### config.mk
export PLATFORM = ihp-sg13g2
export DESIGN_NAME = y_round_robin
export DESIGN_NICKNAME = d
export VERILOG_FILES = /design/src/rtl/y_round_robin.sv
export SDC_FILE = /design/constraint.sdc
export NUM_CORES = 1
export LEC_CHECK = 0
export BUFFER_PORTS_ARGS = -buffer_cell sg13g2_buf_1
export CAP_MARGIN = 20
export CELL_PAD_IN_SITES_DETAIL_PLACEMENT = 1
export CELL_PAD_IN_SITES_GLOBAL_PLACEMENT = 2
export CORE_UTILIZATION = 30
export CTS_CLUSTER_DIAMETER = 200
export CTS_CLUSTER_SIZE = 6
export DETAILED_ROUTE_END_ITERATION = 10
export HOLD_SLACK_MARGIN = 0.08
export PLACE_DENSITY_LB_ADDON = 0.15
export SYNTH_ARGS = -nofsm -noshare
export SYNTH_HDL_FRONTEND = slang
export SYNTH_SLANG_ARGS = --single-unit
### constraint.sdc
create_clock -name clk_i -period 1.3 [get_ports clk_i]
set_input_delay 0.13 -clock clk_i [delete_from_list [all_inputs] [get_ports clk_i]]
set_output_delay 0.13 -clock clk_i [all_outputs]
set_load 0.005 [all_outputs]
### src/rtl/y_round_robin.sv
// y_round_robin: registered round-robin row arbiter with rotating priority pointer; optional gnt_valid_o under Y_RR_GNT_VALID_EN
module y_round_robin #(
  parameter int WIDTH = 8,
  parameter int y_width = 3
) (
  input  logic               clk_i,
  input  logic               reset_i,
  input  logic               enable_i,
  input  logic [WIDTH-1:0]   req_i,
  output logic [WIDTH-1:0]   gnt_o,
  output logic [y_width-1:0] yadd_o
`ifdef Y_RR_GNT_VALID_EN
  ,
  output logic               gnt_valid_o
`endif
);
  logic [y_width-1:0] ptr, hi_w, lo_w, win, nxt_ptr;
  logic [WIDTH-1:0]   hi;
  logic               fire;
  // Requests at or above ptr win first; otherwise fall back to the lowest request overall.
  always_comb begin
    hi = '0;
    hi_w = '0;
    lo_w = '0;
    for (int i = WIDTH - 1; i >= 0; i--) begin
      hi[i] = req_i[i] && (i >= int'(ptr));
      if (req_i[i]) lo_w = y_width'(i);
      if (hi[i]) hi_w = y_width'(i);
    end
    win = |hi ? hi_w : lo_w;
    nxt_ptr = (win == y_width'(WIDTH - 1)) ? '0 : win + 1'b1;
    fire = enable_i && |req_i;
  end
  always_ff @(posedge clk_i) begin
    if (reset_i) begin
      gnt_o <= '0;
      yadd_o <= '0;
      ptr <= '0;
    end else begin
      gnt_o <= fire ? WIDTH'(1) << win : '0;
      yadd_o <= fire ? win : yadd_o;
      ptr <= fire ? nxt_ptr : ptr;
    end
  end
`ifdef Y_RR_GNT_VALID_EN
  always_ff @(posedge clk_i) gnt_valid_o <= !reset_i && fire;
`endif
endmodule

== Yosys cells after proc, flatten, opt, wreduce, memory -nomap -nowiden ==
Index checks and enable logic that the tools add are counted.
Storage, ports and cells
  input port bits: 11
  register bits: 14
  logic and storage cells: 42
Operators by class
  bitwise gates (word level): 1
  shift-type cells: 1
  magnitude comparators: 7
  eq/ne operators: 1
  muxes and demuxes: 17
  $add $sub $neg: 1
  reductions and logical operators: 11
Operators by type and width (count)
  $mux W3: 17
  $reduce_or A8 Y1: 2
  $ge A3 B3 Y1 const A: 3
  $logic_and A1 B1 Y1: 8
  $shl A1 B3 Y8 const A: 1
  $ge A1 B3 Y1 const A: 2
  $ge A2 B3 Y1 const A: 2
  $add A3 B1 Y3 const B: 1
  $eq A3 B3 Y1 const B: 1
  $reduce_or A2 Y1: 1
  $not A1 Y1: 1

== Logic depth before layout (Yosys ltp) ==
Gate-level depths: netlist of run 1.
  word-level depth: 12
  depth in mapped cells: 9

== Worst setup path after synthesis of run 1 ==
No wires, ideal clock.
  path type: reg2reg
  start point: register ptr[0]
  end point: register ptr[2]
  arrival time: 1.080 ns
  path buffers: 1
  stages on the path, launching flop included: 9
  period minus slack after synthesis: 1.215 ns
  setup slack: 0.085 ns
  setup time: 0.135 ns
  path through: dfrbpq_1 -> nor2b_1 -> o21ai_1 -> a221oi_1 -> and4_1 -> or3_2 -> buf_8 -> a21oi_2 -> nor4_2
On the way
  word-level cells in the longest chain between the ends: 12
RTL lines
  from (decl): RTL line 17  | logic [y_width-1:0] ptr, hi_w, lo_w, win, nxt_ptr;
  from (signal assigned): RTL line 42  | ptr <= fire ? nxt_ptr : ptr;
  $ge A3 B3 Y1: RTL line 26  | hi[i] = req_i[i] && (i >= int'(ptr));
  $logic_and A1 B1 Y1: RTL line 26
  $mux W3 (7 in a row): RTL line 28  | if (hi[i]) hi_w = y_width'(i);
  $mux W3 *: RTL line 30  | win = |hi ? hi_w : lo_w;
  $add A3 B1 Y3 / $eq A3 B3 Y1 (equally long branches): RTL line 31  | nxt_ptr = (win == y_width'(WIDTH - 1)) ? '0 : win + 1'b1;
  $mux W3 *: RTL line 31
Every way passes the cells marked *; elsewhere a longest branch is shown, timed or not.
A chain may end at the register's enable or synchronous reset.

== Worst setup path after layout of run 1 ==
  start point: register ptr[1]
  end point: register ptr[2]
The elaborated chain is that of the path after synthesis.

==> results.json, run 1 <==
{
  "die_h_um": 108,
  "dieArea_um2": 11700,
  "cts_tree": "built",
  "dpl.cell_count": 148,
  "cts_max_path_buffers": 2,
  "drt-total-wl_um": 3280,
  "clockRootBuffer": "buf_4",
  "syn_inst": 110,
  "rsz0062_at_grt": "true",
  "vdd_drop_max_v": 0.00230,
  "place_congestion": 0.462,
  "synth_area_um2": 1610,
  "synthFlopType": "dfrbpq_1",
  "die_x_um": 108,
  "drive_above_1_share_pct": 10.9,
  "n_fill_cell": 409,
  "p_leak_nw": 194,
  "cts.sinks": 14,
  "fin_area_um2": 1930,
  "grt_pass1_vias": 917,
  "hp-class": "in2reg",
  "port_buffers": 21,
  "synth_top_area_share_pct": 42.6,
  "drt_first_pass_iters": 3,
  "grt_usage_pct": 4.03,
  "h-tree-depth": 1,
  "synth.avg_cell_area_um2": 14.6,
  "hold_viol": 0,
  "antenna_found_initial": 0,
  "min_period_over_period_pct": 98.6,
  "antenna_left": 0,
  "grt_first_pass_wirelength_um": 5530,
  "crit_path_end_kind": "register",
  "drv_fanout": 0,
  "crit_slowest_cell": "dfrbpq_2",
  "numCtsBuffers": 3,
  "initial_core_util_pct": 30.7,
  "holdWs_ps": 182,
  "cpLargestDelayFamily": "simple AND/OR/NAND/NOR gates",
  "row_count": 19,
  "path_class": "reg2reg",
  "num_vias": 810,
  "period_needed_ps": 1280,
  "status": "completed",
  "worst-path-max-fanout": 8,
  "power_density_nw_per_um2": 536,
  "final_nets": 169,
  "viasPerCell": 5.19,
  "io_pins": 22,
  "hpwl_um": 2610,
  "fmax_mhz": 780,
  "ys_ff_latch": 14,
  "grt_start_max_net_pins": 9,
  "setup_viol": 0,
  "dr.first_iter.drc_count": 34,
  "fin_skew_ps": 6.12,
  "cts.clk_slew.worst_paths_ps": 50,
  "tapCellCount": 0,
  "maxSlewViolCount": 0,
  "grt.overflow.total": 0,
  "netlist_top_cells_area": "dfrbpq_1 (43%), nor2_1 (9.5%), a21oi_1 (6.8%)",
  "area_growth_pct": 19.8,
  "finalNonFillerCells": 156,
  "ys_types": 25,
  "yosysWarnings": 1,
  "crit_buf_inv": 1,
  "drv_cap": 0,
  "worstPathArrival_ps": 1330,
  "cp-start-kind": "register",
  "drc": 0,
  "required_ps": 1340,
  "wl_per_cell_um": 21.0,
  "slowest_delay_ps": 220,
  "max-slew-margin-rel_pct": 90.6,
  "clock_latency_ps": 170,
  "synth_commonest_cells": "nor2_1 (21), dfrbpq_1 (14), a21oi_1 (12)",
  "synth_most_common_cell": "nor2_1",
  "crit_chain": "buf_4, nand2b_1, nor2b_1, o21ai_1, a221oi_1, or3_2, a21oi_2, nor4_2",
  "synth_top_area_cell": "dfrbpq_1",
  "diodes": 0,
  "place_area_um2": 1820,
  "tightest_slew_ps": 237,
  "hold_buffers": 0,
  "yosysSeqAreaShare_pct": 42.6,
  "core_area_um2": 5240
}
[flip-flops by register name (all words and copies together) (netlist names)]
name	count
ptr	3
gnt_o	8
yadd_o	3
[worst register-to-register path: cells and delay by family (launching register included)]
kind                   cells  stage delay [ps]
DFF                        1              220
AOI/OAI and AO/OA          3              300
buffers and inverters      1              120
and+or+nand+nor            4              520
[layer usage]
metal | wire, µm | share of wire [%] | up-vias | track usage (%)
Metal1 | - | - | 455 | -
Metal2 | 1900 | 58 | 355 | 10.6
Metal3 | 1380 | 42 | 0 | 6.14
Metal4 | 0 | 0 | 0 | 0
Metal5 | 0 | 0 | - | 0
[cell families after synthesis]
group,after synthesis,share of synthesized area (%)
AOI/OAI and AO/OA,26,15.9
other,1,0.450
xor gates and xnor gates,1,0.901
buffers and inverters,8,7.43
DFF,14,42.6
and+or+nand+nor,60,32.8
[cells in the final DEF, fill, tap and decap left out, drive strengths merged]
| master | instances |
|---|---|
| o21ai | 9 |
| and3 | 2 |
| or2 | 9 |
| dfrbpq | 14 |
| a21oi | 13 |
| buf | 36 |
| nor2b | 7 |
| a221oi | 2 |
| inv | 5 |
| xnor2 | 1 |
| nand2 | 11 |
| and2 | 1 |
| and4 | 1 |
| tiehi | 14 |
| nor2 | 21 |
| a22oi | 2 |
| nand3b | 1 |
| nand2b | 4 |
| nor4 | 1 |
| or3 | 1 |
| nand3 | 1 |
[timing repair]
| action | 4_1_cts | 5_1_grt |
|---|---|---|
| resized for setup | 3 | 6 |
| setup endpoints to repair | 5 | 12 |
| pin swaps | 1 | 9 |
| setup buffers | 1 | 5 |
[final timing paths]
kind | start | slack [ps] | depth (start not counted) | end
setup reg to reg | ptr[1] | 20 | 8 | ptr[2]
hold reg to reg | yadd_o[2] | 320 | 2 | yadd_o[2]
hold / removal | reset_i | 180 | 2 | ptr[0]
setup / recovery | ptr[1] | 20 | 8 | ptr[2]
[power breakdown]
group / internal, mW / switching [mW]
combinational: 0.0967 / 0.128
sequential: 0.626 / 0.0138
clock: 0.0852 / 0.0846
total: 0.808 / 0.227
[final cells by class]
type,count,area [µm²],area share [%]
inverter,5,27.2,1.41
clock buffer,3,43.5,2.26
sequential,14,689,35.7
multi-input combinational,87,822,42.6
tie,14,102,5.26
timing repair buffer,33,247,12.8
[per-stage QoR]
stage / TNS [ps] / worst slack, ps / util (%) / power, mW
final: 0 / 18.1 / 36.8 / 1.03
after global routing: -853 / -104 / 36.8 / 1.09
after CTS: 0 / 2.36 / 35.8 / 1.03
after detailed placement: -31.2 / -27.1 / 34.7 / 0.856
after global placement: 0 / 8.27 / 34.7 / 0.851
after floorplan: 0 / 85.2 / - / 0.832
(Power assumes the default switching activity.)
==> run 2: changes to the inputs <==
--- a/config.mk
+++ b/config.mk
@@ -6,7 +6,6 @@
 export NUM_CORES = 1
 export LEC_CHECK = 0
 export BUFFER_PORTS_ARGS = -buffer_cell sg13g2_buf_1
-export CAP_MARGIN = 20
 export CELL_PAD_IN_SITES_DETAIL_PLACEMENT = 1
 export CELL_PAD_IN_SITES_GLOBAL_PLACEMENT = 2
 export CORE_UTILIZATION = 30
@@ -14,7 +13,7 @@
 export CTS_CLUSTER_SIZE = 6
 export DETAILED_ROUTE_END_ITERATION = 10
 export HOLD_SLACK_MARGIN = 0.08
-export PLACE_DENSITY_LB_ADDON = 0.15
+export PLACE_DENSITY_LB_ADDON = 0.25
 export SYNTH_ARGS = -nofsm -noshare
 export SYNTH_HDL_FRONTEND = slang
 export SYNTH_SLANG_ARGS = --single-unit
==> constraint.sdc (replaced) <==
create_clock -name clk_i -period 1.15 [get_ports clk_i]
set_input_delay 0.115 -clock clk_i [delete_from_list [all_inputs] [get_ports clk_i]]
set_output_delay 0.115 -clock clk_i [all_outputs]
set_load 0.005 [all_outputs]
==> run 2 against run 1 <==
Effect of this change: the flow now finishes with violations (setup timing); via count up 8.5%; sequential cell count stayed put; clock-buffer cell count unchanged; maximum frequency rose by 0.18%; first-iteration DRC count increased by 8.8%; critical path depth did not move; power up 20%; routed wire length rose by 6.7%; sequential share of layout area fell by 3.9 points; sequential power increased by 13%; combinational power grew 47%; clock power rose by 11%; critical path type unchanged; largest cell class unchanged; highest routed layer is now Metal4.
==> results.json, run 2 (synthesized netlist as in run 1, its figures left out) <==
{
  "row_count": 19,
  "worstPathArrival_ps": 1330,
  "cts_tree": "built",
  "cts.clk_slew.worst_paths_ps": 50,
  "regArea_um2": 689,
  "drt-total-wl_um": 3500,
  "grt_start_max_net_pins": 9,
  "clock_latency_ps": 170,
  "p_int_mw": 0.958,
  "vdd_drop_max_v": 0.00402,
  "core_area_um2": 5240,
  "fmax_mhz": 781,
  "comb_power_share_pct": 26.6,
  "h-tree-depth": 1,
  "hpwl_um": 2750,
  "dr.first_iter.drc_count": 37,
  "finalWorstSetupSlack_ps": -130,
  "hold_path_end": "ptr[0]",
  "max-slew-margin-rel_pct": 92.7,
  "hold_buffers": 0,
  "pwr-share-clk_pct": 15.2,
  "cts.sinks": 14,
  "seqPwrFrac_pct": 58.2,
  "grt.overflow.total": 0,
  "r2r_end": "gnt_o[1]",
  "drc": 0,
  "top_regs": "gnt_o: 8 flops, ptr: 3 flops, yadd_o: 3 flops",
  "cp-start-kind": "register",
  "viasPerCell": 4.99,
  "final_nets": 189,
  "clockRootBuffer": "buf_4",
  "min_period_over_period_pct": 111,
  "io_pins": 22,
  "port_buffers": 21,
  "startpoint": "ptr[0]",
  "final_core_util_pct": 41.3,
  "required_ps": 1200,
  "violations": "setup timing",
  "num_vias": 879,
  "drt_first_pass_iters": 4,
  "reg2reg_from": "ptr[0]",
  "dieArea_um2": 11700,
  "multi_input_area_um2": 894,
  "drive_above_1_share_pct": 22.7,
  "drv_fanout": 0,
  "whs_path_depth": 2,
  "worstHoldStart": "reset_i",
  "die_h_um": 108,
  "period_needed_ps": 1280,
  "initial_core_util_pct": 30.7,
  "path_class": "reg2reg",
  "cts_max_path_buffers": 2,
  "final_common_cell": "buf_1",
  "area_growth_pct": 34.5,
  "grt_first_pass_wirelength_um": 5460,
  "p_sw_share_pct": 22.8,
  "diodes": 0,
  "rsz0062_at_grt": "true",
  "net-switching-power_mw": 0.284,
  "rr_worst_depth": 8,
  "grt_usage_pct": 4.05,
  "status": "finished, violations left",
  "drv_cap": 0,
  "maxSlewViolCount": 0,
  "wl_per_cell_um": 19.9,
  "place_congestion": 0.462,
  "setup_viol": 14,
  "numCtsBuffers": 3,
  "antenna_found_initial": 0,
  "tightest_slew_ps": 183,
  "hold_viol": 0,
  "tapCellCount": 0,
  "power_density_nw_per_um2": 573,
  "layout_common_cells": "buf_1 (47), tiehi (14), nor2_1 (12), dfrbpq_1 (12)",
  "top_register": "gnt_o",
  "tns_ps": -1350,
  "reg2reg_slack_ps": -130,
  "antenna_left": 0,
  "die_x_um": 108,
  "n_fill_cell": 410,
  "grt_pass1_vias": 910,
  "worst-path-max-fanout": 8,
  "crit_path_end_kind": "register",
  "p_leak_nw": 183,
  "hp-class": "in2reg",
  "fin_skew_ps": 1.96,
  "largest_reg_flops": 8
}
run 2: changes by cell type in the layout (fill, tap and decap cells not counted), moves of 4 or more:
cell / before / now
nor2_1: 21 / 12
a21oi_2: 3 / 7
buf_1: 32 / 47
nand2_1: 10 / 6
a21oi_1: 10 / 6
nand2_2: 1 / 5
buf_2: 0 / 5
nor2_2: 0 / 9
run 2: worst max path at each step:
stage,endpoint,slack (ps)
global placement,ptr[2],-50
detailed placement,ptr[2],-100
floorplan,ptr[2],-50
global route,ptr[2],-220
finish,gnt_o[1],-130
CTS,ptr[2],-90
run 2: through the flow:
| step | hold slack [ps] | std cells | cell area [µm²] | power (mW) | worst slack (ps) |
|---|---|---|---|---|---|
| global placement | 296 | 163 | 1940 | 0.988 | -45.6 |
| finish | 179 | 176 | 2170 | 1.24 | -130 |
| floorplan | 168 | 123 | 1710 | 0.943 | -48.5 |
| global route | 190 | 176 | 2170 | 1.31 | -220 |
| detailed placement | 308 | 163 | 1940 | 0.993 | -102 |
| CTS | 171 | 172 | 2060 | 1.21 | -92.8 |
run 2: final cells by class:
| type | count | share of cell area [%] |
|---|---|---|
| timing repair buffer | 53 | 18.9 |
| multi-input combinational | 87 | 41.3 |
| sequential | 14 | 31.8 |
| clock buffer | 3 | 2.01 |
| inverter | 5 | 1.26 |
| tie | 14 | 4.69 |
run 2: routing by layer:
metal	vias to the layer above	wire length (µm)	GRT usage, %	part of all wire (%)
Metal1	497	-	-	-
Metal2	374	2050	10.7	59
Metal3	8	1420	6.11	41
Metal4	0	31	0	0.89
Metal5	-	0	0	0
run 2: power groups by stage:
stage               sequential [mW]  clock [mW]  combinational [mW]
CTS                           0.724       0.200               0.282
floorplan                     0.731           0               0.212
finish                        0.723       0.189               0.330
detailed placement            0.733           0               0.260
global placement              0.733           0               0.255
global route                  0.725       0.214               0.368
run 2: what timing repair did:
action / CTS / global route
resized for setup: 8 / 19
endpoints found under the setup margin: 13 / 14
pin swaps: 13 / 17
setup buffers: 6 / 6
run 2: worst max-delay path: stages (launching register included):
cell,delay [ps]
dfrbpq_2,200
nor2b_2,100
o21ai_1,80
a221oi_1,220
and4_1,200
or3_2,140
buf_1,100
nand2_2,70
nor2_2,60
==> run 3: changes to the inputs <==
--- a/config.mk
+++ b/config.mk
@@ -8,7 +8,7 @@
 export BUFFER_PORTS_ARGS = -buffer_cell sg13g2_buf_1
 export CELL_PAD_IN_SITES_DETAIL_PLACEMENT = 1
 export CELL_PAD_IN_SITES_GLOBAL_PLACEMENT = 2
-export CORE_UTILIZATION = 30
+export CORE_UTILIZATION = 34
 export CTS_CLUSTER_DIAMETER = 200
 export CTS_CLUSTER_SIZE = 6
 export DETAILED_ROUTE_END_ITERATION = 10
==> constraint.sdc (replaced) <==
create_clock -name clk_i -period 1.31 [get_ports clk_i]
set_input_delay 0.131 -clock clk_i [delete_from_list [all_inputs] [get_ports clk_i]]
set_output_delay 0.131 -clock clk_i [all_outputs]
set_load 0.005 [all_outputs]
==> run 3 against run 2 <==
Effect of this change: the flow still finishes with violations (setup timing); global-route usage rose by 0.18 points; routed wire length fell by 5.8%; sequential share of layout area rose by 4.6 points; clock skew rose by 8.0 ps; final cell count fell by 11%; sequential cell count did not move; critical endpoint is now ptr[2]; largest cell class unchanged; highest routed layer unchanged.
==> results.json, run 3 (synthesized netlist as in run 1, its figures left out) <==
{
  "pwr-share-clk_pct": 12.9,
  "grt_start_max_net_pins": 9,
  "grt_usage_pct": 4.24,
  "grt_pass1_vias": 867,
  "vdd_drop_max_v": 0.00257,
  "drive_above_1_share_pct": 8.33,
  "cts.sinks": 14,
  "crit_slowest_cell": "dfrbpq_2",
  "cts_tree": "built",
  "place_ws_ps": -24.6,
  "final_common_cell": "buf_1",
  "net-switching-power_mw": 0.224,
  "power_density_nw_per_um2": 520,
  "setup_viol": 8,
  "worst-path-stages": 8,
  "io_pins": 22,
  "crit_path_frequent_cell": "and3_1",
  "tightest_slew_ps": 222,
  "antenna_left": 0,
  "grt.overflow.total": 0,
  "p_leak_nw": 144,
  "die_x_um": 104,
  "rr_worst_depth": 8,
  "hold_viol": 0,
  "period_needed_ps": 1360,
  "grt_first_pass_wirelength_um": 5160,
  "crit_chain": "nor2b_1, o21ai_1, a221oi_1, buf_1, a21oi_2, and3_1, and3_1, nor4_2",
  "num_vias": 827,
  "rsz0062_at_grt": "true",
  "numCtsBuffers": 3,
  "reg2reg_slack_ps": -50,
  "hp-class": "in2reg",
  "diodes": 0,
  "clock_latency_ps": 180,
  "comb_power_share_pct": 22.6,
  "dr.first_iter.drc_count": 49,
  "cp-start-kind": "register",
  "fin_skew_ps": 10.0,
  "area_growth_pct": 17.3,
  "required_ps": 1350,
  "final_nets": 169,
  "antenna_found_initial": 0,
  "crit_buf_inv": 1,
  "cts.clk_slew.worst_paths_ps": 80,
  "worst-path-max-fanout": 5,
  "worstPathArrival_ps": 1400,
  "hpwl_um": 2640,
  "drc": 0,
  "path_class": "reg2reg",
  "clockRootBuffer": "buf_2",
  "violations": "setup timing",
  "cpLargestDelayFamily": "simple AND/OR/NAND/NOR gates",
  "max-slew-margin-rel_pct": 91.2,
  "maxSlewViolCount": 0,
  "p_int_mw": 0.759,
  "core_area_um2": 4380,
  "initial_core_util_pct": 36.8,
  "row_count": 17,
  "top_regs": "gnt_o: 8 flops, ptr: 3 flops, yadd_o: 3 flops",
  "dieArea_um2": 10800,
  "drt_first_pass_iters": 4,
  "largest_reg_flops": 8,
  "top_register": "gnt_o",
  "status": "finished, violations left",
  "drt-total-wl_um": 3300,
  "drv_fanout": 0,
  "die_h_um": 104,
  "tapCellCount": 0,
  "seqPwrFrac_pct": 64.5,
  "crit_path_end_kind": "register",
  "fmax_mhz": 736,
  "port_buffers": 21,
  "drv_cap": 0,
  "wl_per_cell_um": 21.1,
  "min_period_over_period_pct": 104,
  "place_congestion": 0.454,
  "viasPerCell": 5.30,
  "slowest_delay_ps": 230,
  "h-tree-depth": 1,
  "power_mw": 0.983,
  "p_sw_share_pct": 22.8,
  "layout_common_cells": "buf_1 (32), nor2_1 (21), tiehi (14), dfrbpq_1 (12), a21oi_1 (11)",
  "whs_path_depth": 2,
  "cts_max_path_buffers": 2,
  "finalWorstSetupSlack_ps": -48.6
}
## run 3: changes by cell type in the layout (fill, tap and decap cells not counted), sizes merged
cell,before,now
buf,56,36
## run 3: final cells by class
class                      instances  area, µm²
fill                             348       2490
multi-input combinational         87        804
sequential                        14        689
timing repair buffer              33        241
tie                               14        102
clock buffer                       3       27.2
inverter                           5       27.2
## run 3: final timing paths
kind,startpoint,endpoint
worst min-delay path,reset_i,yadd_o[1]
worst min register to register,yadd_o[2],yadd_o[2]
worst max register to register,ptr[0],ptr[2]
worst max-delay path,ptr[0],ptr[2]
## run 3: stage by stage
step,utilization (%),instance area (µm²),std cells,setup TNS (ps),hold slack (ps)
6_report,43.2,1890,156,-148,163
5_1_grt,43.2,1890,156,-998,152
4_1_cts,42.5,1860,153,-18.9,163
3_5_place_dp,41.3,1810,147,-24.6,309
3_3_place_gp,41.3,1810,147,0,306
2_1_floorplan,-,1710,123,0,184
## run 3: power by group through the flow
stage,clock network (mW),registers [mW],logic (mW)
final,0.127,0.634,0.222
after global routing,0.149,0.634,0.250
after CTS,0.134,0.632,0.216
after detailed placement,0,0.643,0.205
after global placement,0,0.641,0.204
after floorplan,0,0.640,0.186
## run 3: layer usage
layer	GRT usage (%)	up-vias	wire length, µm
Metal4	0	0	53
Metal5	0	-	0
Metal2	10.8	358	1900
Metal1	-	458	-
Metal3	6.66	11	1340
## run 3: what timing repair did
action,CTS,global route
gates cloned,0,0
setup buffers,3,3
setup endpoints to repair,2,12
resized for setup,2,1
pin swaps,3,5
hold buffers,0,0
